File: config.mk
export PLATFORM = ihp-sg13g2
export DESIGN_NAME = sort_sequencer_flat
export DESIGN_NICKNAME = d
export VERILOG_FILES = /design/src/rtl/sort_sequencer_if.sv /design/src/rtl/sort_sequencer.sv /design/src/flat_wrapper.sv
export SDC_FILE = /design/constraint.sdc
export NUM_CORES = 1
export LEC_CHECK = 0
export BUFFER_PORTS_ARGS = -buffer_cell sg13g2_buf_4
export CORE_AREA = 18 18 111 114
export DETAILED_ROUTE_END_ITERATION = 16
export DIE_AREA = 0 0 129 132
export PLACE_DENSITY = 0.82
export SYNTH_ARGS = -nofsm -noshare
export SYNTH_HDL_FRONTEND = slang
export SYNTH_SLANG_ARGS = --single-unit
File: constraint.sdc
create_clock -name clk -period 1.2 [get_ports clk]
set_input_delay 0.24 -clock clk [delete_from_list [all_inputs] [get_ports clk]]
set_output_delay 0.24 -clock clk [all_outputs]
set_load 0.01 [all_outputs]
File: src/rtl/sort_sequencer_if.sv
// Signal bundle between the sort sequencer and its environment: sensor strobe,
// classifier handshake, motor drives and display/tally outputs.
interface sort_sequencer_if #(
  parameter int CNT_W = 8
);
  logic             P;
  logic             cls_valid;
  logic [2:0]       cls_code;
  logic             sample;
  logic             motorL;
  logic             motorR;
  logic             busy;
  logic [2:0]       disp_code;
  logic             disp_valid;
  logic [CNT_W-1:0] cnt_left;
  logic [CNT_W-1:0] cnt_right;
  logic [CNT_W-1:0] cnt_reject;
  logic             timeout_err;

  modport master (
    input  P, cls_valid, cls_code,
    output sample, motorL, motorR, busy, disp_code, disp_valid,
           cnt_left, cnt_right, cnt_reject, timeout_err
  );

  modport slave (
    output P, cls_valid, cls_code,
    input  sample, motorL, motorR, busy, disp_code, disp_valid,
           cnt_left, cnt_right, cnt_reject, timeout_err
  );
endinterface

File: src/rtl/sort_sequencer.sv
// One colour-sort cycle per P rise: settle, sample, wait for the classifier,
// drive the bin motor, cool down. Keeps saturating per-bin tallies.
//
// state    | meaning
// S_IDLE   | waiting for a P rise
// S_SETTLE | sensor settling, SETTLE_CYC cycles
// S_SAMPLE | one-cycle sample request to the classifier
// S_WAIT   | waiting for cls_valid, at most TIMEOUT_CYC cycles
// S_DRIVE  | selected motor held for MOTOR_CYC cycles (none for rejects)
// S_COOL   | motors off for COOL_CYC cycles before the next P rise
module sort_sequencer #(
  parameter int SETTLE_CYC  = 2,
  parameter int MOTOR_CYC   = 4,
  parameter int COOL_CYC    = 2,
  parameter int TIMEOUT_CYC = 8,
  parameter int CNT_W       = 8
) (
  input  logic             clk,
  input  logic             rst,
  sort_sequencer_if.master bus
);

  localparam int MAX_A  = (SETTLE_CYC > MOTOR_CYC) ? SETTLE_CYC : MOTOR_CYC;
  localparam int MAX_B  = (COOL_CYC > TIMEOUT_CYC) ? COOL_CYC : TIMEOUT_CYC;
  localparam int MAXC   = (MAX_A > MAX_B) ? MAX_A : MAX_B;
  localparam int TMR_W  = $clog2(MAXC + 1);

  typedef enum logic [2:0] {
    S_IDLE, S_SETTLE, S_SAMPLE, S_WAIT, S_DRIVE, S_COOL
  } state_t;

  typedef enum logic [1:0] {BIN_REJ, BIN_LEFT, BIN_RIGHT} bin_t;

  function automatic bin_t bin_of(input logic [2:0] code);
    case (code)
      3'd1, 3'd4, 3'd7: bin_of = BIN_LEFT;
      3'd2, 3'd3, 3'd5: bin_of = BIN_RIGHT;
      default:          bin_of = BIN_REJ;
    endcase
  endfunction

  function automatic logic [CNT_W-1:0] sat_inc(input logic [CNT_W-1:0] v);
    sat_inc = (v == '1) ? v : v + CNT_W'(1);
  endfunction

  state_t           state, state_nxt;
  bin_t             bin_q, bin_nxt;
  logic [TMR_W-1:0] tmr, tmr_val;
  logic             tmr_load, tc;
  logic             p_q, rise, accept, tmo;

  logic             motor_l_q, motor_r_q;
  logic [2:0]       disp_code_q;
  logic             disp_valid_q, terr_q;
  logic [CNT_W-1:0] cnt_left_q, cnt_right_q, cnt_reject_q;

  assign rise    = bus.P & ~p_q;
  assign tc      = (tmr == '0);
  assign bin_nxt = accept ? bin_of(bus.cls_code) : bin_q;

  always_comb begin
    state_nxt = state;
    tmr_load  = 1'b0;
    tmr_val   = '0;
    accept    = 1'b0;
    tmo       = 1'b0;
    case (state)
      S_IDLE: if (rise) begin
        state_nxt = S_SETTLE;
        tmr_load  = 1'b1;
        tmr_val   = TMR_W'(SETTLE_CYC - 1);
      end
      S_SETTLE: if (tc) state_nxt = S_SAMPLE;
      S_SAMPLE: begin
        state_nxt = S_WAIT;
        tmr_load  = 1'b1;
        tmr_val   = TMR_W'(TIMEOUT_CYC - 1);
      end
      S_WAIT: begin
        // a result on the last timeout cycle still counts
        if (bus.cls_valid) begin
          accept    = 1'b1;
          state_nxt = S_DRIVE;
          tmr_load  = 1'b1;
          tmr_val   = TMR_W'(MOTOR_CYC - 1);
        end else if (tc) begin
          tmo       = 1'b1;
          state_nxt = S_COOL;
          tmr_load  = 1'b1;
          tmr_val   = TMR_W'(COOL_CYC - 1);
        end
      end
      S_DRIVE: if (tc) begin
        state_nxt = S_COOL;
        tmr_load  = 1'b1;
        tmr_val   = TMR_W'(COOL_CYC - 1);
      end
      S_COOL:  if (tc) state_nxt = S_IDLE;
      default: state_nxt = S_IDLE;
    endcase
  end

  always_ff @(posedge clk) begin
    if (rst) begin
      state        <= S_IDLE;
      p_q          <= 1'b0;
      bin_q        <= BIN_REJ;
      tmr          <= '0;
      motor_l_q    <= 1'b0;
      motor_r_q    <= 1'b0;
      disp_code_q  <= '0;
      disp_valid_q <= 1'b0;
      terr_q       <= 1'b0;
      cnt_left_q   <= '0;
      cnt_right_q  <= '0;
      cnt_reject_q <= '0;
    end else begin
      state <= state_nxt;
      p_q   <= bus.P;
      bin_q <= bin_nxt;
      if (tmr_load)  tmr <= tmr_val;
      else if (!tc)  tmr <= tmr - TMR_W'(1);
      // motors are registered from the next state so they align with DRIVE
      motor_l_q <= (state_nxt == S_DRIVE) && (bin_nxt == BIN_LEFT);
      motor_r_q <= (state_nxt == S_DRIVE) && (bin_nxt == BIN_RIGHT);
      if (accept) begin
        disp_code_q  <= bus.cls_code;
        disp_valid_q <= 1'b1;
        case (bin_nxt)
          BIN_LEFT:  cnt_left_q   <= sat_inc(cnt_left_q);
          BIN_RIGHT: cnt_right_q  <= sat_inc(cnt_right_q);
          default:   cnt_reject_q <= sat_inc(cnt_reject_q);
        endcase
      end
      if (tmo) begin
        terr_q       <= 1'b1;
        cnt_reject_q <= sat_inc(cnt_reject_q);
      end
    end
  end

  assign bus.sample      = (state == S_SAMPLE);
  assign bus.busy        = (state != S_IDLE);
  assign bus.motorL      = motor_l_q;
  assign bus.motorR      = motor_r_q;
  assign bus.disp_code   = disp_code_q;
  assign bus.disp_valid  = disp_valid_q;
  assign bus.cnt_left    = cnt_left_q;
  assign bus.cnt_right   = cnt_right_q;
  assign bus.cnt_reject  = cnt_reject_q;
  assign bus.timeout_err = terr_q;

endmodule

File: src/flat_wrapper.sv
// flat-port wrapper written by rule: the top's interface ports become plain ports
module sort_sequencer_flat 
#(
  parameter int SETTLE_CYC  = 2,
  parameter int MOTOR_CYC   = 4,
  parameter int COOL_CYC    = 2,
  parameter int TIMEOUT_CYC = 8,
  parameter int CNT_W       = 8
)
  (clk, rst, bus_P, bus_cls_valid, bus_cls_code, bus_sample, bus_motorL, bus_motorR, bus_busy, bus_disp_code, bus_disp_valid, bus_cnt_left, bus_cnt_right, bus_cnt_reject, bus_timeout_err);
  sort_sequencer_if #(.CNT_W(CNT_W)) bus_i ();
  input  logic clk;
  input  logic rst;
  input wire logic [$bits(bus_i.P)-1:0] bus_P;
  input wire logic [$bits(bus_i.cls_valid)-1:0] bus_cls_valid;
  input wire logic [$bits(bus_i.cls_code)-1:0] bus_cls_code;
  output wire logic [$bits(bus_i.sample)-1:0] bus_sample;
  output wire logic [$bits(bus_i.motorL)-1:0] bus_motorL;
  output wire logic [$bits(bus_i.motorR)-1:0] bus_motorR;
  output wire logic [$bits(bus_i.busy)-1:0] bus_busy;
  output wire logic [$bits(bus_i.disp_code)-1:0] bus_disp_code;
  output wire logic [$bits(bus_i.disp_valid)-1:0] bus_disp_valid;
  output wire logic [$bits(bus_i.cnt_left)-1:0] bus_cnt_left;
  output wire logic [$bits(bus_i.cnt_right)-1:0] bus_cnt_right;
  output wire logic [$bits(bus_i.cnt_reject)-1:0] bus_cnt_reject;
  output wire logic [$bits(bus_i.timeout_err)-1:0] bus_timeout_err;
  assign bus_i.P = bus_P;
  assign bus_i.cls_valid = bus_cls_valid;
  assign bus_i.cls_code = bus_cls_code;
  assign bus_sample = bus_i.sample;
  assign bus_motorL = bus_i.motorL;
  assign bus_motorR = bus_i.motorR;
  assign bus_busy = bus_i.busy;
  assign bus_disp_code = bus_i.disp_code;
  assign bus_disp_valid = bus_i.disp_valid;
  assign bus_cnt_left = bus_i.cnt_left;
  assign bus_cnt_right = bus_i.cnt_right;
  assign bus_cnt_reject = bus_i.cnt_reject;
  assign bus_timeout_err = bus_i.timeout_err;
  sort_sequencer #(.SETTLE_CYC(SETTLE_CYC), .MOTOR_CYC(MOTOR_CYC), .COOL_CYC(COOL_CYC), .TIMEOUT_CYC(TIMEOUT_CYC), .CNT_W(CNT_W)) u_core (.clk(clk), .rst(rst), .bus(bus_i));
endmodule
; ---- Yosys cells after proc, flatten, opt, wreduce, memory -nomap -nowiden
; Cells that the tools add are included.
[word_totals]
regBits = 41
inputBits = 7
word_cells = 77
[classes]
n_addsub = 4
eq_ne = 19
n_mux = 26
bitwise_logic = 4
reduce_logical = 12
[op_table]
columns = cell, n
row1 = 8-bit two-way mux, 4
row2 = 8-bit by 1-bit adder with 8-bit output (second input constant), 3
row3 = 8-bit == test (second input constant), 3
row4 = 3-bit == test (second input constant), 6
row5 = 3-bit one-hot mux with 6 select lines, 1
row6 = 4-bit one-hot mux with 4 select lines, 1
row7 = 3-bit two-way mux, 5
row8 = 3-bit by 2-bit == test with 1-bit output (second input constant), 4
row9 = 4-bit two-way mux, 3
row10 = 1-bit two-way mux, 9
row11 = 3-bit by 1-bit == test with 1-bit output (second input constant), 2
row12 = 3-bit AND reduction, 2
row13 = 3-bit OR reduction, 2
row14 = 4-bit logical NOT, 1
row15 = 2-bit by 1-bit inequality test with 1-bit output (second input constant), 2
row16 = 1-bit one-hot mux with 4 select lines, 1
row17 = 2-bit one-hot mux with 2 select lines, 1
row18 = 4-bit by 1-bit subtractor with 4-bit output (second input constant), 1
row19 = 3-bit logical NOT, 1
row20 = 1-bit inverter, 3
row21 = 3-bit nonzero test, 1
row22 = 2-bit by 1-bit == test with 1-bit output (second input constant), 1
row23 = 2-bit == test (second input constant), 1
row24 = 1-bit logical AND, 2
row25 = 5 further kinds, 5

; ---- Depth between registers and ports, before layout
; Gate-level depths: netlist of run 1.
[logic_depth]
depth_word = 9
depth_mapped = 7
mapped_depth_nobuf = 4

; ---- Worst setup path before layout of run 1
; Ideal clock, no wire load.
[synth_path]
path_kind = reg-to-reg
from = register u_core.tmr[0]
to = register u_core.cnt_reject_q[4], in the netlist u_core.bus.cnt_reject[4]
arrival_time_ps = 1026
path_slack_ps = 52
stages_incl_launch_ff = 6
period_less_slack_ps = 1148
cell_sequence = dfrbpq_1 > nor4_2 > a22oi_1 > buf_4 > nor4_1 > mux2_1
[synth_via]
elab_chain_cells = 6
elab_cells_between_ends = 8
[synth_rtl]
columns = item, line
row1 = from (decl), sort_sequencer.sv:48  ; logic [TMR_W-1:0] tmr, tmr_val;
row2 = from (signal assigned), sort_sequencer.sv:121  ; if (tmr_load) tmr <= tmr_val;
row3 = from (signal assigned), sort_sequencer.sv:122  ; else if (!tc) tmr <= tmr - TMR_W'(1);
row4 = 4-bit logical NOT (*), sort_sequencer.sv:58  ; assign tc = (tmr == '0);
row5 = 1-bit two-way mux (*), sort_sequencer.sv:86  ; end else if (tc) begin
row6 = 1-bit two-way mux (*), sort_sequencer.sv:81  ; if (bus.cls_valid) begin
row7 = 1-bit two-way mux (*), sort_sequencer.sv:67  ; case (state)
row8 = 2-bit by 1-bit inequality test with 1-bit output (no line) / 2-bit nonzero test (equally long branches), --
row9 = 2-bit AND reduction (no line), --
row10 = to (signal assigned), sort_sequencer.sv:132  ; default: cnt_reject_q <= sat_inc(cnt_reject_q);
row11 = to (signal assigned), sort_sequencer.sv:137  ; cnt_reject_q <= sat_inc(cnt_reject_q);
row12 = to (decl), sort_sequencer.sv:55  ; logic [CNT_W-1:0] cnt_left_q, cnt_right_q, cnt_reject_q;
; Mark *: on every way between the ends. The rest lies on a longest branch, timed or not.
; A chain may end at the register's enable or synchronous reset.

; ---- Final worst setup path of run 1
[layout_path]
from = register u_core.tmr[3]
to = register u_core.cnt_reject_q[3], in the netlist u_core.bus.cnt_reject[3]
; The elaborated chain is that of the path after synthesis.

==> flow_summary.json, run 1 <==
{
  "status": "complete, no violations",
  "maxUsedRoutingLayer": "Metal4",
  "fmax_mhz": 882.7,
  "ios": 40,
  "max_slew_margin": 0.8973,
  "wl_metal4_um": 341,
  "yosysTopAreaCell": "dfrbpq_1",
  "num_rows": 25,
  "synthToLayoutAreaGrowth_pct": 30.15,
  "worst_pin_slew_ns": 0.2574,
  "groute.usage.overall": 0.06751,
  "r2r_cells": 5,
  "clock_latency_ns": 0.23,
  "grt_pass1_vias": 2256,
  "crit_type": "reg -> reg",
  "core_sq_mm": 0.008754,
  "ant_nets": 0,
  "htree_levels": 3,
  "dieArea_sq_mm": 0.01703,
  "grt_pass1_wl_um": 13090,
  "drtIter0Drc": 114,
  "rr_startpoint": "u_core.tmr[3]$_SDFFE_PP0P_",
  "p_leak_nw": 218.3,
  "cts.sink_count": 41,
  "post-route-util": 0.6468,
  "setup_tns_ns": 0,
  "syn_avg_cell_area_sq_um": 15.54,
  "setup_violations": 0,
  "synthFlopType": "dfrbpq_1",
  "synth.distinct_cells": 33,
  "synth_top_area_frac": 0.4616,
  "grt-ovfl-total": 0,
  "critPathRequiredTime_ns": 1.32,
  "fin_nets": 403,
  "min_to": "u_core.p_q$_SDFF_PP0_",
  "ys_seq_area_frac": 0.4616,
  "num_antenna_cells": 0,
  "cts_tree": "built",
  "vias_per_cell": 5.683,
  "drive_above_1_share": 0.1845,
  "hold_depth": 2,
  "nWellTaps": 0,
  "yosysWarningCount": 1,
  "vias": 2279,
  "dp.cells": 383,
  "hold_viol": 0,
  "drtPass1Iterations": 4,
  "place_congestion": 0.4855,
  "hpwl_um": 6398,
  "drv_fanout": 0,
  "min-delay-start": "bus_P",
  "antenna_found_initial": 0,
  "route.metal3.wl_um": 3411,
  "timing.hold.ws_ns": 0.1654,
  "place_area_sq_mm": 0.005382,
  "vdd_ir_drop_max_mv": 5.094,
  "path_clk_slew_ns": 0.04,
  "die_w_um": 129,
  "grt_max_degree": 9,
  "netlist_area_sq_mm": 0.004351,
  "ys_seq_elements": 41,
  "totalPowerFinal_mw": 3.310,
  "cts_hold_buffers": 0,
  "place_ws_ns": -0.02572,
  "p_per_area_mw_per_mm2": 584.5,
  "drv_slew": 0,
  "numCtsBuffers": 9,
  "synth_cells": 280,
  "fin_worst_skew_ns": 0.002878,
  "initial_core_util": 0.4970,
  "worstPathArrival_ns": 1.25,
  "wl_um": 8168,
  "fin_crit_ns": 1.133,
  "cp-end-kind": "register",
  "synth_area_leaders": "dfrbpq_1, mux2_1, nor2_1",
  "drc": 0,
  "fin_cells": 401,
  "r2r_slack_ns": 0.07,
  "period_share": 0.9440,
  "drt-metal2-wl_um": 4415,
  "port_buffers": 39,
  "start_kind": "register",
  "drv_cap": 0,
  "min_path_type": "in -> reg",
  "crit_fanout": 8,
  "drt-wirelength-per-cell_um": 20.37,
  "cts-root-buf": "buf_4",
  "max-clock-path-buffers": 2,
  "stdcell_area_sq_mm": 0.005663,
  "r2r-end": "u_core.bus.cnt_reject[3]$_SDFFE_PP0P_",
  "fin_ws_ns": 0.06715,
  "die_h_um": 132
}
[placed cells by master (no fill, tap or decap), drive strengths merged]
cell type	n
xor2	1
o21ai	8
nor2b	18
nand3	4
or3	4
mux2	17
nand4	8
inv	27
nor3	16
or2	3
dfrbpq	41
and2	1
nor4	20
a21oi	16
a21o	1
and4	1
a22oi	2
a221oi	7
tiehi	41
nor2	32
xnor2	3
nand2	25
nand3b	3
nand2b	7
or4	5
buf	90
[repair_timing]
item | CTS | global route
setup endpoints to repair | 1 | 14
gates cloned | 0 | 0
resized for setup | 1 | 16
setup buffers | 0 | 2
pin swaps | 0 | 5
endpoints found under the hold margin | 0 | 0
[where the power goes]
group,internal [mW],switching [mW]
sequential,1.94,0.0298
clock,0.293,0.328
combinational,0.300,0.414
total,2.54,0.772
[state kept, by name, indices dropped and copies added, names as in the netlist]
name / count
u_core.bin_q: 2
u_core.bus.timeout_err: 1
u_core.bus.motorL: 1
u_core.bus.cnt_left: 8
u_core.bus.disp_valid: 1
u_core.state: 3
u_core.p_q: 1
u_core.bus.cnt_reject: 8
u_core.tmr: 4
u_core.bus.disp_code: 3
u_core.bus.cnt_right: 8
u_core.bus.motorR: 1
[layer usage]
metal | global-route usage | vias up
Metal3 | 0.1070 | 70
Metal2 | 0.1679 | 1003
Metal4 | 0.001080 | 0
Metal1 | - | 1206
Metal5 | 0 | -
[final cells by class]
type                    count  area (sq um)
fillers                   469          3092
multi-input cells         202          2159
flip-flops and latches     41          2010
repair buffers             81         918.1
tie cells                  41         297.6
clock buffers               9         130.6
inverters                  20         108.9
clock inverters             7         38.10
[synthesized netlist by cell type, types with 8 or more instances]
| cell type | count |
|---|---|
| dfrbpq_1 | 41 |
| nor3_1 | 16 |
| inv_1 | 20 |
| nor4_1 | 19 |
| mux2_1 | 17 |
| nand2_1 | 25 |
| buf_1 | 12 |
| a21oi_1 | 16 |
| nor2_1 | 32 |
| nor2b_1 | 18 |
| nand4_1 | 8 |
| o21ai_1 | 8 |
[critical path, cell delays in order, from the launching register on]
cell and delay [ns]:
dfrbpq_2 0.20, nor4_2 0.18, a22oi_1 0.15, buf_4 0.14, nor4_2 0.17, mux2_1 0.19
[cell families after synthesis]
logic type,share of synthesized area
AND/OR/NAND/NOR,0.3119
flip-flops,0.4616
buffers and inverters,0.05922
AO/OA/AOI/OAI,0.08130
multiplexers,0.07089
XOR/XNOR,0.01334
other,0.001668
[worst max path at each step]
stage | from | end
floorplan | u_core.tmr[0]$_SDFFE_PP0P_ | u_core.bus.cnt_reject[4]$_SDFFE_PP0P_
global placement | bus_cls_valid | u_core.bus.cnt_right[3]$_SDFFE_PP0P_
detailed placement | bus_cls_valid | u_core.bus.cnt_right[4]$_SDFFE_PP0P_
CTS | u_core.state[2]$_SDFF_PP0_ | bus_busy
global route | u_core.tmr[3]$_SDFFE_PP0P_ | u_core.bus.cnt_reject[3]$_SDFFE_PP0P_
finish | u_core.tmr[3]$_SDFFE_PP0P_ | u_core.bus.cnt_reject[3]$_SDFFE_PP0P_
(Power assumes the default switching activity.)
==> inputs of run 2 (changes only) <==
--- a/config.mk
+++ b/config.mk
@@ -6,10 +6,11 @@
 export NUM_CORES = 1
 export LEC_CHECK = 0
 export BUFFER_PORTS_ARGS = -buffer_cell sg13g2_buf_4
-export CORE_AREA = 18 18 111 114
+export CORE_AREA = 18 18 107 110
 export DETAILED_ROUTE_END_ITERATION = 16
-export DIE_AREA = 0 0 129 132
-export PLACE_DENSITY = 0.82
+export DIE_AREA = 0 0 125 128
+export PLACE_DENSITY = 0.85
+export SETUP_SLACK_MARGIN = 0.3
 export SYNTH_ARGS = -nofsm -noshare
 export SYNTH_HDL_FRONTEND = slang
 export SYNTH_SLANG_ARGS = --single-unit
==> constraint.sdc (replaced) <==
create_clock -name clk -period 1.15 [get_ports clk]
set_input_delay 0.23 -clock clk [delete_from_list [all_inputs] [get_ports clk]]
set_output_delay 0.23 -clock clk [all_outputs]
set_load 0.01 [all_outputs]
==> run 2 against run 1 <==
  * Wire length grew 24%
  * Sequential share of layout area shrank 4.4 points
  * Critical path depth is the same
  * Sequential cell count is the same
  * Fmax shrank 0.15%
  * Clock skew grew 0.00080 ns
  * Power grew 16%
  * Register-to-register slack lost 0.05 ns
  * Clock power grew 5.8%
  * Hold slack lost 0.014 ns
  * Design area grew 17%
  * Setup slack lost 0.052 ns
  * Largest cell class unchanged
  * Highest routed layer unchanged
==> flow_summary.json, run 2 (synthesis gave the netlist of run 1 again) <==
{
  "min-delay-start": "bus_P",
  "fin_crit_ns": 1.135,
  "p_per_area_mw_per_mm2": 583.5,
  "core_sq_mm": 0.008012,
  "clock_latency_ns": 0.23,
  "fin_nets": 435,
  "drv_fanout": 0,
  "vias_per_cell": 5.919,
  "hold_viol": 0,
  "grt_setup_unrepaired": "yes",
  "status": "complete, no violations",
  "initial_core_util": 0.5430,
  "crit_type": "reg -> reg",
  "grt_pass1_wl_um": 15520,
  "max-clock-path-buffers": 2,
  "totalPowerFinal_mw": 3.853,
  "wl_metal4_um": 751,
  "p_leak_nw": 143.2,
  "crit_fanout": 8,
  "port_buffers": 39,
  "grt_pass1_vias": 2469,
  "drtIter0Drc": 227,
  "cts.sink_count": 41,
  "hpwl_um": 6501,
  "fin_worst_skew_ns": 0.003678,
  "wl_um": 10090,
  "start_kind": "register",
  "min_path_type": "in -> reg",
  "groute.usage.overall": 0.08641,
  "max_slew_margin": 0.9113,
  "drt-metal2-wl_um": 5456,
  "min_to": "u_core.p_q$_SDFF_PP0_",
  "drc": 0,
  "place_congestion": 0.4875,
  "route.metal3.wl_um": 3884,
  "dieArea_sq_mm": 0.01600,
  "drv_slew": 0,
  "r2r_cells": 5,
  "r2r-end": "u_core.bus.cnt_reject[3]$_SDFFE_PP0P_",
  "htree_levels": 3,
  "worst_pin_slew_ns": 0.2223,
  "cts-root-buf": "buf_4",
  "drive_above_1_share": 0.3880,
  "numCtsBuffers": 9,
  "num_rows": 24,
  "place_area_sq_mm": 0.005601,
  "path_clk_slew_ns": 0.05,
  "critPathRequiredTime_ns": 1.27,
  "die_w_um": 125,
  "ios": 40,
  "layout_commonest_cell": "buf_4",
  "grt-ovfl-total": 0,
  "setup_violations": 0,
  "nWellTaps": 0,
  "timing.hold.ws_ns": 0.1512,
  "synthToLayoutAreaGrowth_pct": 51.75,
  "vias": 2563,
  "grt_max_degree": 9,
  "hold_depth": 2,
  "ant_nets": 0,
  "drtPass1Iterations": 5,
  "r2r_slack_ns": 0.02,
  "drt-wirelength-per-cell_um": 23.31,
  "worstPathArrival_ns": 1.25,
  "antenna_found_initial": 0,
  "rr_startpoint": "u_core.tmr[2]$_SDFFE_PP0P_",
  "final_cell_mix": "buf_4, tiehi, buf_1",
  "drv_cap": 0,
  "vdd_ir_drop_max_mv": 8.528,
  "cp-end-kind": "register",
  "period_share": 0.9866,
  "cts_tree": "built",
  "num_antenna_cells": 0,
  "die_h_um": 128,
  "fmax_mhz": 881.4,
  "stdcell_area_sq_mm": 0.006603
}
==> run 2: critical path, cell delays in order, from the launching register on <==
cell,delay (ns)
dfrbpq_2,0.21
nor4_2,0.17
a22oi_1,0.18
buf_8,0.13
nor4_2,0.14
mux2_1,0.19
==> run 2: layer usage <==
metal,vias up,share of wire,global-route usage
Metal5,-,0,0
Metal4,0,0.074,0.002131
Metal3,125,0.38,0.1154
Metal2,1153,0.54,0.2478
Metal1,1285,-,-
==> run 2: layout make-up <==
| cell class | count | area (sq um) |
|---|---|---|
| fillers | 295 | 1410 |
| tie cells | 41 | 297.6 |
| flip-flops and latches | 41 | 2052 |
| clock buffers | 9 | 130.6 |
| inverters | 20 | 110.7 |
| clock inverters | 7 | 38.10 |
| repair buffers | 113 | 1519 |
| multi-input cells | 202 | 2455 |
==> run 2: stage by stage <==
step / setup TNS, ns / cells / setup WS [ns] / utilization
after floorplan: 0 / 320 / 0.06381 / -
after global placement: 0 / 381 / 0.02905 / 0.6990
after detailed placement: -0.009938 / 381 / -0.005610 / 0.6990
after CTS: 0 / 422 / 0.06217 / 0.7801
after global routing: -0.3034 / 433 / -0.04153 / 0.8240
final: 0 / 433 / 0.01544 / 0.8240
==> run 2: where the power goes <==
group / total [mW] / internal, mW / switching, mW
sequential: 2.09 / 2.04 / 0.0518
combinational: 1.11 / 0.556 / 0.549
clock: 0.657 / 0.306 / 0.351
total: 3.85 / 2.90 / 0.952
==> run 2: worst max-delay path by stage <==
stage	startpoint	to	slack, ns	cells past startpoint
6_report	u_core.tmr[2]$_SDFFE_PP0P_	u_core.bus.cnt_reject[3]$_SDFFE_PP0P_	0.02	5
5_1_grt	u_core.tmr[2]$_SDFFE_PP0P_	u_core.bus.cnt_reject[1]$_SDFFE_PP0P_	-0.04	5
4_1_cts	u_core.tmr[1]$_SDFFE_PP0P_	u_core.bus.cnt_reject[3]$_SDFFE_PP0P_	0.06	5
3_5_place_dp	bus_cls_code[2]	u_core.bus.cnt_left[3]$_SDFFE_PP0P_	-0.006	5
3_3_place_gp	bus_cls_code[2]	u_core.bus.cnt_left[3]$_SDFFE_PP0P_	0.03	5
2_1_floorplan	u_core.tmr[1]$_SDFFE_PP0P_	u_core.bus.cnt_reject[4]$_SDFFE_PP0P_	0.06	5
==> run 2: repair_timing <==
item | 4_1_cts | 5_1_grt
gates resized for setup | 56 | 44
setup buffers | 25 | 11
endpoints found under the setup margin | 46 | 59
pin swaps | 36 | 13
hold buffers | 0 | 0
==> inputs of run 3 (changes only) <==
--- a/config.mk
+++ b/config.mk
@@ -6,9 +6,11 @@
 export NUM_CORES = 1
 export LEC_CHECK = 0
 export BUFFER_PORTS_ARGS = -buffer_cell sg13g2_buf_4
-export CORE_AREA = 18 18 107 110
+export CELL_PAD_IN_SITES_DETAIL_PLACEMENT = 1
+export CELL_PAD_IN_SITES_GLOBAL_PLACEMENT = 1
+export CORE_AREA = 18 18 118 121
 export DETAILED_ROUTE_END_ITERATION = 16
-export DIE_AREA = 0 0 125 128
+export DIE_AREA = 0 0 136 139
 export PLACE_DENSITY = 0.85
 export SETUP_SLACK_MARGIN = 0.3
 export SYNTH_ARGS = -nofsm -noshare
==> run 3 against run 2 <==
  * The run now ends with negative setup slack unresolved
  * Die area is 18% higher
  * Setup slack worse by 0.058 ns
  * Critical path type unchanged
  * Critical path depth unchanged
  * Utilization down 13 points
  * Clock skew is 0.013 ns higher
  * Fmax shrank 4.9%
  * Critical endpoint is now u_core.bus.cnt_reject[2]$_SDFFE_PP0P_
  * Wire length up 34%
  * Clock power is 4.1% higher
  * Via count grew 6.7%
  * Largest cell class unchanged
  * Hold slack got worse by 0.0047 ns
  * Cell count increased by 5.1%
  * Clock-buffer cell count did not move
==> flow_summary.json, run 3 (synthesis gave the netlist of run 1 again) <==
{
  "p_leak_nw": 199.6,
  "htree_levels": 3,
  "route.metal3.wl_um": 4701,
  "initial_core_util": 0.4291,
  "vias_per_cell": 6.013,
  "setup_violations": 10,
  "fin_ws_ns": -0.04274,
  "status": "finished with violations",
  "crit_start": "u_core.tmr[0]$_SDFFE_PP0P_",
  "period_share": 1.037,
  "num_antenna_cells": 0,
  "cts_tree": "built",
  "nWellTaps": 0,
  "fin_nets": 457,
  "wl_um": 13490,
  "filler_cell_count": 643,
  "critPathRequiredTime_ns": 1.27,
  "place_congestion": 0.4650,
  "layout_commonest_cell": "buf_1",
  "cts.sink_count": 41,
  "cts_hold_buffers": 0,
  "vdd_ir_drop_max_mv": 5.074,
  "grt_max_degree": 9,
  "core_sq_mm": 0.01014,
  "die_w_um": 136,
  "max-clock-path-buffers": 2,
  "drt-metal2-wl_um": 7932,
  "violations": "negative setup slack",
  "antenna_found_initial": 0,
  "fmax_mhz": 838.4,
  "place_ws_ns": -0.007377,
  "drive_above_1_share": 0.4088,
  "stdcell_area_sq_mm": 0.007033,
  "cp-end-kind": "register",
  "p_per_area_mw_per_mm2": 573.3,
  "drc": 0,
  "crit_fanout": 8,
  "fin_crit_ns": 1.193,
  "drv_slew": 0,
  "worst_pin_slew_ns": 0.2692,
  "numCtsBuffers": 9,
  "crit_type": "reg -> reg",
  "ant_nets": 0,
  "critPathMaxStageDelay_ns": 0.23,
  "worstPathCellList": "nor4_2 -> a22oi_1 -> buf_8 -> nor4_2 -> mux2_1",
  "max_slew_margin": 0.8926,
  "min-delay-start": "bus_P",
  "synthToLayoutAreaGrowth_pct": 61.63,
  "setup_tns_ns": -0.2525,
  "rr_startpoint": "u_core.tmr[0]$_SDFFE_PP0P_",
  "grt_pass1_wl_um": 18910,
  "drt-wirelength-per-cell_um": 29.65,
  "drtPass1Iterations": 4,
  "slowest_stage": "nor4_2",
  "wl_metal4_um": 859,
  "fin_worst_skew_ns": 0.01626,
  "hold_viol": 0,
  "grt_setup_unrepaired": "yes",
  "die_h_um": 139,
  "drv_fanout": 0,
  "port_buffers": 39,
  "dieArea_sq_mm": 0.01890,
  "num_rows": 27,
  "totalPowerFinal_mw": 4.032,
  "path_common_cell": "nor4_2",
  "drtIter0Drc": 213,
  "min_path_type": "in -> reg",
  "grt-ovfl-total": 0,
  "cts-root-buf": "buf_4",
  "place_area_sq_mm": 0.005654,
  "drv_cap": 0,
  "worstPathArrival_ns": 1.31,
  "final_cell_mix": "buf_1, tiehi, buf_4",
  "ios": 40,
  "path_clk_slew_ns": 0.05,
  "groute.usage.overall": 0.08962,
  "post-route-util": 0.6935,
  "clock_latency_ns": 0.24,
  "grt_pass1_vias": 2640,
  "vias": 2736,
  "start_kind": "register",
  "hpwl_um": 7674
}
-- run 3: cell count changes in the layout (fill, tap and decap cells not counted), sizes merged --
cell / before / now
buf: 122 / 144
-- run 3: timing repair --
item / in CTS / in global routing
pin swaps: 32 / 23
cloned: 0 / 0
gates resized for setup: 66 / 67
endpoints found under the setup margin: 49 / 61
setup buffers: 23 / 27
-- run 3: cell type report --
type / count / area [sq um] / share of cell area
inverters: 20 / 110.7 / 0.01574
clock inverters: 7 / 38.10 / 0.005418
tie cells: 41 / 297.6 / 0.04231
multi-input cells: 202 / 2488 / 0.3537
flip-flops and latches: 41 / 2059 / 0.2928
clock buffers: 9 / 130.6 / 0.01858
repair buffers: 135 / 1909 / 0.2714
-- run 3: final timing paths --
check | endpoint | slack, ns | cells after the start
setup / recovery | u_core.bus.cnt_reject[2]$_SDFFE_PP0P_ | -0.04 | 5
hold reg to reg | u_core.bus.disp_code[1]$_SDFFE_PP0P_ | 0.30 | 2
setup reg to reg | u_core.bus.cnt_reject[2]$_SDFFE_PP0P_ | -0.04 | 5
hold / removal | u_core.p_q$_SDFF_PP0_ | 0.15 | 2
-- run 3: through the flow --
stage | instances | hold WS, ns
floorplan | 320 | 0.2747
global route | 455 | 0.1256
global placement | 388 | 0.2911
CTS | 428 | 0.1403
finish | 455 | 0.1465
detailed placement | 389 | 0.2938
-- run 3: critical path: cells and delay by family (launching register included) --
kind | cells | cell delay, ns
flip-flops | 1 | 0.20
buffers and inverters | 1 | 0.13
AND/OR/NAND/NOR | 2 | 0.37
multiplexers | 1 | 0.19
AO/OA/AOI/OAI | 1 | 0.18
-- run 3: layer usage --
layer | GRT usage | vias to the layer above | part of all wire
Metal5 | 0 | - | 0
Metal4 | 0.003627 | 0 | 0.064
Metal3 | 0.1143 | 107 | 0.35
Metal2 | 0.2551 | 1310 | 0.59
Metal1 | - | 1319 | -
-- run 3: power by group --
part	switching [mW]	internal (mW)	total, mW
logic	0.646	0.617	1.26
registers	0.0453	2.04	2.09
clock network	0.377	0.307	0.684
total	1.07	2.96	4.03
